===== config.mk =====
export PLATFORM = asap7
export DESIGN_NAME = sc_fifo_burst_reader
export DESIGN_NICKNAME = d
export VERILOG_FILES = /design/src/rtl/sc_fifo_burst_reader_pkg.sv /design/src/rtl/sc_fifo_burst_reader_skid.sv /design/src/rtl/sc_fifo_burst_reader.sv
export SDC_FILE = /design/constraint.sdc
export NUM_CORES = 1
export LEC_CHECK = 0
export ABC_CLOCK_PERIOD_IN_PS = 285
export CAP_MARGIN = 10
export CORE_MARGIN = 2
export CORE_UTILIZATION = 60
export CORNER = BC
export CTS_CLUSTER_DIAMETER = 25
export DETAILED_ROUTE_END_ITERATION = 8
export DONT_BUFFER_PORTS = 1
export GPL_TIMING_DRIVEN = 0
export PLACE_DENSITY = 0.78
export SYNTH_ARGS = -nofsm -noshare
export SYNTH_HDL_FRONTEND = slang
export SYNTH_HIERARCHICAL = 1
export SYNTH_MINIMUM_KEEP_SIZE = 0
export SYNTH_SLANG_ARGS = --single-unit

===== constraint.sdc =====
# times in ps, capacitances in fF
create_clock -name clk_i -period 285 [get_ports clk_i]
set_input_delay 57 -clock clk_i [delete_from_list [all_inputs] [get_ports clk_i]]
set_output_delay 57 -clock clk_i [all_outputs]
set_load 0.5 [all_outputs]

===== src/rtl/sc_fifo_burst_reader_pkg.sv =====
// Shared types and helpers for the FIFO burst reader.
package sc_fifo_burst_reader_pkg;

    typedef enum logic {
        RD_IDLE,
        RD_BURST
    } rd_state_t;

    // Counter width that can hold values 0..value-1, never narrower than one bit.
    function automatic int width_min1(input int value);
        if (value < 2) begin
            return 1;
        end
        return $clog2(value);
    endfunction

endpackage


===== src/rtl/sc_fifo_burst_reader_skid.sv =====
// Two-entry registered valid/ready buffer. The head register drives the
// outputs directly; the spare register absorbs one beat while the sink stalls.
module stream_skid_buf #(
    parameter int W = 8
) (
    input  logic         clk,
    input  logic         rst,
    input  logic         push,
    input  logic [W-1:0] push_data,
    output logic         valid,
    input  logic         ready,
    output logic [W-1:0] data,
    output logic [1:0]   occ
);

    logic [W-1:0] head_q;
    logic [W-1:0] spare_q;
    logic [1:0]   occ_q;
    logic         pop;

    assign pop   = (occ_q != 2'd0) && ready;
    assign valid = (occ_q != 2'd0);
    assign data  = head_q;
    assign occ   = occ_q;

    // Head/spare shuffle; a simultaneous push and pop keeps occupancy and order.
    always_ff @(posedge clk) begin
        if (rst) begin
            head_q  <= '0;
            spare_q <= '0;
            occ_q   <= 2'd0;
        end else begin
            case ({push, pop})
                2'b10: begin
                    if (occ_q == 2'd0) begin
                        head_q <= push_data;
                        occ_q  <= occ_q + 2'd1;
                    end else if (occ_q == 2'd1) begin
                        spare_q <= push_data;
                        occ_q   <= occ_q + 2'd1;
                    end
                end
                2'b01: begin
                    head_q <= spare_q;
                    occ_q  <= occ_q - 2'd1;
                end
                2'b11: begin
                    if (occ_q == 2'd1) begin
                        head_q <= push_data;
                    end else begin
                        head_q  <= spare_q;
                        spare_q <= push_data;
                    end
                end
                default: ;
            endcase
        end
    end

endmodule


===== src/rtl/sc_fifo_burst_reader.sv =====
// Drains a show-ahead FIFO in bursts and frames them with sop/eop on a
// registered valid/ready stream. Short bursts are flushed after a timeout.
//
// state    | meaning
// ---------+-----------------------------------------------------------
// RD_IDLE  | wait for a full burst in the FIFO or for the idle timeout
// RD_BURST | pop len words into the skid buffer, hold while FIFO empty
module sc_fifo_burst_reader
    import sc_fifo_burst_reader_pkg::*;
#(
    parameter int ADDR_W    = 10,
    parameter int DATA_W    = 256,
    parameter int BURST_LEN = 16,
    parameter int TIMEOUT   = 64
) (
    input  logic              clk_i,
    input  logic              rst_i,
    output logic              fifo_rd_en_o,
    input  logic [DATA_W-1:0] fifo_data_i,
    input  logic [ADDR_W:0]   fifo_usedw_i,
    input  logic              fifo_empty_i,
    output logic              src_valid_o,
    input  logic              src_ready_i,
    output logic [DATA_W-1:0] src_data_o,
    output logic              src_sop_o,
    output logic              src_eop_o
);

    localparam int LEN_W = width_min1(BURST_LEN + 1);
    localparam int TMR_W = width_min1(TIMEOUT + 1);

    localparam logic [ADDR_W:0]  BURST_THRESH = (ADDR_W + 1)'(BURST_LEN);
    localparam logic [LEN_W-1:0] BURST_LEN_L  = LEN_W'(BURST_LEN);
    localparam logic [LEN_W-1:0] LEN_ONE      = LEN_W'(1);
    localparam logic [TMR_W-1:0] TMR_ONE      = TMR_W'(1);
    localparam logic [TMR_W-1:0] TMR_MAX      = '1;
    localparam logic [TMR_W-1:0] TMR_LAST     = TMR_W'((TIMEOUT == 0) ? 0 : TIMEOUT - 1);
    localparam bit               TIMEOUT_EN   = (TIMEOUT != 0);

    typedef struct packed {
        logic [DATA_W-1:0] data;
        logic              sop;
        logic              eop;
    } beat_t;

    rd_state_t        state_q;
    rd_state_t        state_d;
    logic [LEN_W-1:0] len_q;
    logic [LEN_W-1:0] len_d;
    logic [LEN_W-1:0] beat_q;
    logic [TMR_W-1:0] timer_q;
    logic             rd_en;
    logic             last_pop;
    logic [1:0]       occ;
    beat_t            push_beat;
    beat_t            out_beat;
    logic             out_valid;

    // Next-state, burst length capture and the pop strobe (registered inputs only).
    always_comb begin
        state_d  = state_q;
        len_d    = len_q;
        rd_en    = 1'b0;
        last_pop = 1'b0;
        case (state_q)
            RD_IDLE: begin
                if (fifo_usedw_i >= BURST_THRESH) begin
                    state_d = RD_BURST;
                    len_d   = BURST_LEN_L;
                end else if (TIMEOUT_EN && !fifo_empty_i && (timer_q == TMR_LAST)) begin
                    state_d = RD_BURST;
                    len_d   = LEN_W'(fifo_usedw_i);
                end
            end
            RD_BURST: begin
                rd_en    = !fifo_empty_i && (occ < 2'd2);
                last_pop = rd_en && (beat_q == (len_q - LEN_ONE));
                if (last_pop) begin
                    state_d = RD_IDLE;
                end
            end
            default: state_d = RD_IDLE;
        endcase
    end

    // State register and latched burst length.
    always_ff @(posedge clk_i) begin
        if (rst_i) begin
            state_q <= RD_IDLE;
            len_q   <= '0;
        end else begin
            state_q <= state_d;
            len_q   <= len_d;
        end
    end

    // Beat counter within the current burst; cleared on the closing pop.
    always_ff @(posedge clk_i) begin
        if (rst_i) begin
            beat_q <= '0;
        end else if (last_pop) begin
            beat_q <= '0;
        end else if (rd_en) begin
            beat_q <= beat_q + LEN_ONE;
        end
    end

    // Idle timer counts non-empty IDLE cycles and saturates; cleared otherwise.
    always_ff @(posedge clk_i) begin
        if (rst_i) begin
            timer_q <= '0;
        end else if ((state_q != RD_IDLE) || (state_d != RD_IDLE) || fifo_empty_i) begin
            timer_q <= '0;
        end else if (timer_q != TMR_MAX) begin
            timer_q <= timer_q + TMR_ONE;
        end
    end

    assign push_beat.data = fifo_data_i;
    assign push_beat.sop  = (beat_q == '0);
    assign push_beat.eop  = last_pop;

    stream_skid_buf #(
        .W ($bits(beat_t))
    ) u_skid (
        .clk       (clk_i),
        .rst       (rst_i),
        .push      (rd_en),
        .push_data (push_beat),
        .valid     (out_valid),
        .ready     (src_ready_i),
        .data      (out_beat),
        .occ       (occ)
    );

    // Framing flags are qualified by valid so stale head contents never show.
    assign fifo_rd_en_o = rd_en;
    assign src_valid_o  = out_valid;
    assign src_data_o   = out_beat.data;
    assign src_sop_o    = out_valid && out_beat.sop;
    assign src_eop_o    = out_valid && out_beat.eop;

endmodule


==> results of run 1 <==
[cell usage in the layout, fill, tap and decap left out, types with 5 or more instances in the layout]
cell type,synthesis,final
BUFx2,170,816
DFFHQNx1,536,536
INVx1,528,527
AOI21x1,520,520
OR3x1,267,267
OAI21x1,260,260
AO221x1,259,259
BUFx3,58,61
BUFx16f,0,26
BUFx12f,22,22
AND3x1,10,10
NOR2x1,9,9
NAND2x1,9,9
INVx3,2,8
BUFx6f,8,8
AO21x1,7,7
BUFx4f,4,7
AND2x2,6,6
OA21x2,6,6
AND4x1,6,5
OR2x2,5,5
BUFx24,0,5
[sequential cells by signal, summed over array words and instances, names as in the netlist]
name	count
beat_q	5
timer_q	7
u_skid/occ	2
u_skid/data	258
state_q	1
len_q	5
u_skid/spare_q	258
[routing by layer]
metal / track usage / up-vias / share of wire
M1: - / 10600 / -
M2: 0.296 / 15500 / 0.32
M3: 0.281 / 2782 / 0.48
M4: 0.0554 / 462 / 0.15
M5: 0.0409 / 10 / 0.052
M6: 0 / 0 / 0.00050
M7: 0 / - / 0
[kinds of logic (layout without fill, tap and decap cells)]
group / count (synthesis) / in the layout
xor+xnor: 5 / 5
compound gates: 1058 / 1058
flops: 536 / 536
buf+inv: 793 / 1492
simple gates: 327 / 327
[final timing paths]
check,end,from,cells past startpoint,slack (ps)
hold reg to reg,u_skid/data[125],u_skid/data[125],1,36
hold / removal,u_skid/spare_q[256],fifo_data_i[254],4,2
setup reg to reg,u_skid/spare_q[252],u_skid/occ[1],13,11
setup / recovery,u_skid/spare_q[252],u_skid/occ[1],13,11
[repair_timing]
item	4_1_cts	5_1_grt
hold buffers	591	55
setup endpoints to repair	0	272
hold endpoints to repair	523	60
setup buffers	0	3
resized for setup	0	2
[power breakdown]
group | total, mW | switching (mW) | internal [mW] | leakage [nW]
clock | 2.28 | 1.06 | 1.22 | 12.8
combinational | 0.800 | 0.468 | 0.331 | 164
sequential | 3.14 | 0.114 | 3.03 | 87.6
total | 6.22 | 1.64 | 4.58 | 265
[layout make-up]
type | instances | area [µm²] | share of cell area
multi-input combinational | 1390 | 161 | 0.373
clock buffer | 39 | 11.9 | 0.0275
buffer | 262 | 24.9 | 0.0577
sequential | 536 | 156 | 0.362
timing repair buffer | 649 | 47.4 | 0.110
tap | 180 | 5.25 | 0.0122
clock inverter | 11 | 1.44 | 0.00335
inverter | 531 | 23.3 | 0.0541
[worst max-delay path, delay by kind of cell, from the launching register on]
| family | cells | cell delay [ps] |
|---|---|---|
| compound gates | 2 | 18 |
| buf+inv | 9 | 151 |
| flops | 1 | 40 |
| simple gates | 2 | 49 |
==> key figures, run 1 <==
Routing
  – Via Count: 29,300
  – Routed len/inst: 2.80 µm
  – Final ANT Viol Nets: 0
  – M4 wire len: 1.47 mm
  – WL M3: 4.84 mm
  – Residual DRC: 0
  – Via density: 8.16
  – Routed WL: 10.1 mm
  – Drt pass-1 iters: 5
  – Initial DRC Count: 1,069
  – Wl on M2: 3.23 mm

Clock tree
  – CTS Sinks: 536
  – CTS buffer count: 28
  – Max clock buf depth: 3
  – H-Tree Depth: 1
  – CTS tree: done
  – Clock Latency Late Sink: 78 ps
  – Reg clk slew, reported paths: 17 ps
  – Clock root buffer master: BUFx8

Synthesis
  – XOR/XNOR Fraction of Synth Area: 0.00224
  – Seq/Total Area, Yosys: 0.428
  – Synth warn: 33
  – Mapped Nets: 2,990
  – Cell variety after synth: 36
  – Main combinational cell family by area after synthesis: compound AO/OA/AOI/OAI gates
  – Post-synth top area cell: DFFHQNx1
  – Most common cell in the netlist: DFFHQNx1
  – Adder-Cell Fraction of Synth Area: 0
  – Top-area cell type share of the netlist area: 0.428
  – Synth area leaders: DFFHQNx1 43%, AOI21x1 17%, AO221x1 10%
  – Post-synth top cells: 536 x DFFHQNx1, 528 x INVx1, 520 x AOI21x1
  – Flops & latches, synth: 536
  – Cells after Synth: 2,719
  – Syn Area/Cell: 0.134 µm²
  – Post-synthesis compound-gate area fraction: 0.358
  – Post-synthesis simple-gate area fraction: 0.0803
  – Synth Flop Type: DFFHQNx1
  – Async S/R FF share, synth: 0
  – Synth Cell Area: 365 µm²

STA
  – WHS: 2.33 ps
  – Final setup vio count: 0
  – Final Skew: 9.27 ps
  – Final Cycle Share: 0.963
  – Final hold vios: 0
  – Slew margin rel.: 0.827
  – Unrepaired setup endpoints after global routing: no
  – Fin. max-slew vios: 0
  – F_max: 3640 MHz
  – Post-Route Setup TNS: 0 ps
  – Final min period: 274 ps
  – Setup WS post-layout: 10.6 ps
  – Worst slew pin tran: 55.4 ps

Floorplanning
  – Cell Rows: 90
  – Starting Density: 0.612
  – Die W: 28.7 µm
  – Core area: 597 µm²
  – # IOs: 531
  – Die Footprint: 822 µm²
  – Die height: 28.7 µm

Finish
  – Fillcell total: 2,693
  – Share of cells above drive strength 1: 0.293
  – Nets: 3,669
  – Area Overhead vs Synth: 18.1%
  – Post-Layout Inst Area: 431 µm²
  – End-of-flow core utilization: 0.722
  – Final std cells w/o fill: 3,598
  – # diodes: 0

Power and ir drop
  – PwrDens: 14,400 mW/mm²
  – Max rail drop VDD: 6.01 mV
  – Design Power: 6.22 mW
  – Static Leak: 265 nW

Global routing
  – Vias in the first global route: 26,400
  – Largest net degree at the start of global routing: 27
  – Gr usage total: 0.138
  – First-pass GRT wire length: 14.8 mm
  – GRT Residual Overflow: 0

Min path
  – Worst Hold Class: in -> reg

Setup path
  – Critical Path Source Type: flip-flop
  – CP endpoint kind: flip-flop
  – WS Path Type: reg -> reg
  – Max stage delay on crit path: 40 ps
  – CP Cell Sequence: BUFx6f, INVx3, OR3x1, INVx2, BUFx4f, AND3x4, BUFx6f, BUFx4f, BUFx3, OAI21x1, BUFx2, AOI21x1, BUFx2
  – Critical path's slowest cell: DFFHQNx1
  – Max Fanout on Critical Path: 10
  – Critical Path RT: 354 ps
  – Arrival @ worst endpoint: 343 ps

Job
  – Max-Cap Viols: 0

Outcome
  – Outcome: finished, final reports clean

Place
  – Dpl hpwl: 7.27 mm
  – Placer Congestion: 0.602
  – Placed inst area: 371 µm²
  – DP Worst Slack: 9.06 ps
  – Port buffer count: 0
  – Placed Cells incl. Taps: 2,899
(Power assumes the default switching activity.)
==> run 2: changes to the inputs <==
--- a/config.mk
+++ b/config.mk
@@ -5,6 +5,7 @@
 export SDC_FILE = /design/constraint.sdc
 export NUM_CORES = 1
 export LEC_CHECK = 0
+export ABC_AREA = 1
 export ABC_CLOCK_PERIOD_IN_PS = 285
 export CAP_MARGIN = 10
 export CORE_MARGIN = 2
==> run 2 against run 1 <==
Sequential power rose by 2%. Count of clock-buffer cells in the layout rose by 6. Sequential share of layout area fell by 12 points. Die area rose by 45%. Largest power group unchanged. Utilization fell by 3.4 points. Critical path type unchanged. Maximum frequency fell by 2.1%. Clock skew rose by 0.79 ps. Setup slack got worse by 6.0 ps. Global-route usage rose by 1.7 points. Register-to-register slack got worse by 6 ps. Hold slack improved by 1.7 ps. Cell count rose by 61%.
==> key figures, run 2 <==
Synthesis
  – XOR/XNOR Fraction of Synth Area: 0.00320 (+0.000967)
  – Adder-Cell Fraction of Synth Area: 0 (unchanged)
  – Synth area leaders: DFFHQNx1 28%, AOI21x1 27%, OAI21x1 14%
  – Most common cell in the netlist: AOI21x1
  – Cell variety after synth: 34 (-5.6%)
  – Synth Flop Type: DFFHQNx1
  – Post-synthesis compound-gate area fraction: 0.457 (+0.0997)
  – Post-synth top area cell: DFFHQNx1
  – Cells after Synth: 4,810 (+77%)
  – Top-area cell type share of the netlist area: 0.279 (-0.149)
  – Post-synth top cells: 1,306 x AOI21x1, 793 x INVx1, 686 x OAI21x1
  – Synth Cell Area: 560 µm² (+53%)
  – Synth warn: 33 (unchanged)
  – Mapped Nets: 5,081 (+70%)
  – Async S/R FF share, synth: 0 (unchanged)
  – Flops & latches, synth: 536 (unchanged)
  – Seq/Total Area, Yosys: 0.279 (-0.149)
  – Syn Area/Cell: 0.116 µm² (-13%)
  – Post-synthesis simple-gate area fraction: 0.139 (+0.0584)
  – Main combinational cell family by area after synthesis: compound AO/OA/AOI/OAI gates

Setup path
  – Critical Path RT: 352 ps (about the same)
  – WS Path Type: reg -> reg
  – Critical Path Source Type: flip-flop
  – Crit path buffers/inverters: 7 (-2)
  – Delay-heaviest family, CP: buffers and inverters
  – Reg2reg start: u_skid/occ[1]
  – CP endpoint kind: flip-flop
  – Critical path launch point: u_skid/occ[1]
  – Max stage delay on crit path: 41 ps (about the same)
  – Max Fanout on Critical Path: 11 (+1)
  – CP Cell Sequence: BUFx6f, INVx8, BUFx12f, NOR3x2, BUFx6f, BUFx3, NAND2x2, BUFx3, BUFx3, AOI21x1, AOI21x1
  – Critical path's slowest cell: DFFHQNx1
  – Most frequent CP cell: BUFx3
  – Arrival @ worst endpoint: 348 ps (+4 ps)

STA
  – Slew margin rel.: 0.637 (-0.190)
  – Worst slew pin tran: 116 ps (+60.8 ps)
  – Final Skew: 10.1 ps (+0.786 ps)
  – Fin. max-slew vios: 0 (unchanged)
  – WHS: 4.05 ps (+1.72 ps)
  – Final min period: 280 ps (+5.95 ps)
  – Unrepaired setup endpoints after global routing: yes
  – Final setup vio count: 0 (unchanged)
  – Final Cycle Share: 0.984 (+0.0209)
  – Post-Route Setup TNS: 0 ps (unchanged)
  – Final hold vios: 0 (unchanged)
  – F_max: 3570 MHz (-2.1%)
  – Setup WS post-layout: 4.67 ps (-5.95 ps)

Power and ir drop
  – Gate power share: 0.284 (+0.156)
  – Design Power: 7.85 mW (+26%)
  – Clock share of power: 0.310 (-0.056)
  – Seq pwr share: 0.406 (-0.099)
  – Sw Share: 0.339 (+0.0756)
  – P_sw: 2.66 mW (+62%)
  – PwrDens: 12,400 mW/mm² (-14%)
  – Max rail drop VDD: 6.51 mV (+8.2%)
  – Cell-internal power: 5.19 mW (+13%)
  – Static Leak: 368 nW (+39%)

Finish
  – Area Overhead vs Synth: 13.2%
  – Register area: 156 µm² (unchanged)
  – Commonest cells after routing, fill and taps aside: 1,306 x AOI21x1, 865 x BUFx2, 792 x INVx1, 686 x OAI21x1, 536 x DFFHQNx1
  – Area taken by multi-input logic gates: 336 µm² (+110%)
  – Nets: 5,749 (+57%)
  – # diodes: 0 (unchanged)
  – Share of cells above drive strength 1: 0.210 (-0.0827)
  – Fillcell total: 4,541 (+69%)
  – Post-Layout Inst Area: 634 µm² (+47%)
  – Commonest non-fill, non-tap cell in the layout: AOI21x1

Floorplanning
  – Die Footprint: 0.00119 mm² (+45%)
  – # IOs: 531 (unchanged)
  – Cell Rows: 112 (+24%)
  – Die W: 34.5 µm (+20%)
  – Starting Density: 0.608 (-0.00379)
  – Core area: 921 µm² (+54%)
  – Die height: 34.5 µm (+20%)

Min path
  – Hold Startpoint: fifo_data_i[86]
  – Worst Hold Class: in -> reg

Place
  – Placer Congestion: 0.603 (+0.17%)
  – Placed inst area: 569 µm² (+54%)
  – Port buffer count: 0 (unchanged)
  – Dpl hpwl: 11.8 mm (+62%)
  – DP Worst Slack: -82.6 ps (-91.7 ps)

Routing
  – Routed WL: 15.9 mm (+58%)
  – Final ANT Viol Nets: 0 (unchanged)
  – Via Count: 45,000 (+53%)
  – Residual DRC: 0 (unchanged)
  – Initial DRC Count: 563 (-47%)
  – Routed len/inst: 2.75 µm (-1.9%)
  – Via density: 7.78 (-4.6%)
  – Drt pass-1 iters: 5 (unchanged)

Clock tree
  – Reg clk slew, reported paths: 15 ps (-2 ps)
  – Clock root buffer master: BUFx8
  – CTS Sinks: 536 (unchanged)
  – CTS buffer count: 30 (+7.1%)
  – CTS tree: done
  – Max clock buf depth: 3 (unchanged)
  – Clock Latency Late Sink: 82 ps (+4 ps)
  – H-Tree Depth: 1 (unchanged)

Job
  – Max-Cap Viols: 0 (unchanged)

Global routing
  – Gr usage total: 0.155 (+0.0165)
  – Largest net degree at the start of global routing: 24 (-11%)
  – First-pass GRT wire length: 23.7 mm (+60%)
  – GRT Residual Overflow: 0 (unchanged)
  – Vias in the first global route: 41,100 (+56%)

Outcome
  – Outcome: finished, final reports clean
## run 2: stage by stage
step | std cells | utilization
after floorplan | 4810 | -
after global placement | 5091 | 0.618
after detailed placement | 5091 | 0.618
after CTS | 5769 | 0.685
after global routing | 5780 | 0.688
final | 5780 | 0.688
## run 2: path summary, 6_finish.rpt
| kind | to | slack [ps] | cells past startpoint |
|---|---|---|---|
| min | u_skid/spare_q[88] | 4 | 4 |
| max reg2reg | u_skid/spare_q[124] | 5 | 11 |
| min reg2reg | u_skid/data[15] | 44 | 3 |
| max | u_skid/spare_q[124] | 5 | 11 |
## run 2: area by class of cell
cell class | instances | share of cell area
well taps | 281 | 0.0129
plain buffers | 413 | 0.0600
repair buffers | 638 | 0.0740
inverters | 797 | 0.0553
flip-flops and latches | 536 | 0.247
multi-input cells | 3062 | 0.529
clock inverters | 8 | 0.00110
clock buffers | 45 | 0.0206
## run 2: what timing repair did
action                                  CTS  global route
endpoints found under the setup margin  518           486
hold endpoints to repair                520             3
setup buffers                             4             6
resized for setup                       102            46
pin swaps                                 2             1
hold buffers                            622             2
cloned                                    0             4
## run 2: per-layer routing
metal | vias to the layer above | global-route usage | wire length, µm
M6 | 0 | 0 | 5
M4 | 466 | 0.0603 | 2200
M2 | 24300 | 0.335 | 5310
M1 | 16900 | - | -
M7 | - | 0 | 0
M3 | 3289 | 0.316 | 7600
M5 | 4 | 0.0419 | 772
## run 2: cell families (layout without fill, tap and decap cells)
| kind of cell | count (synthesis) | after routing |
|---|---|---|
| xor gates and xnor gates | 11 | 11 |
| DFF | 536 | 536 |
| AOI/OAI and AO/OA | 2261 | 2261 |
| buffers and inverters | 1212 | 1901 |
| and+or+nand+nor | 790 | 790 |
## run 2: power groups by stage
stage	registers, mW	logic [mW]	clock network, mW
global placement	3.28	1.91	0
global route	3.19	2.32	2.51
finish	3.19	2.23	2.43
CTS	3.19	2.21	2.44
detailed placement	3.29	1.92	0
floorplan	3.28	1.67	0
## run 2: worst min-delay path, cell delays in order
cell and delay, ps:
NAND3x1 10, NAND2x1 10, AOI21x1 10, AOI21x1 7
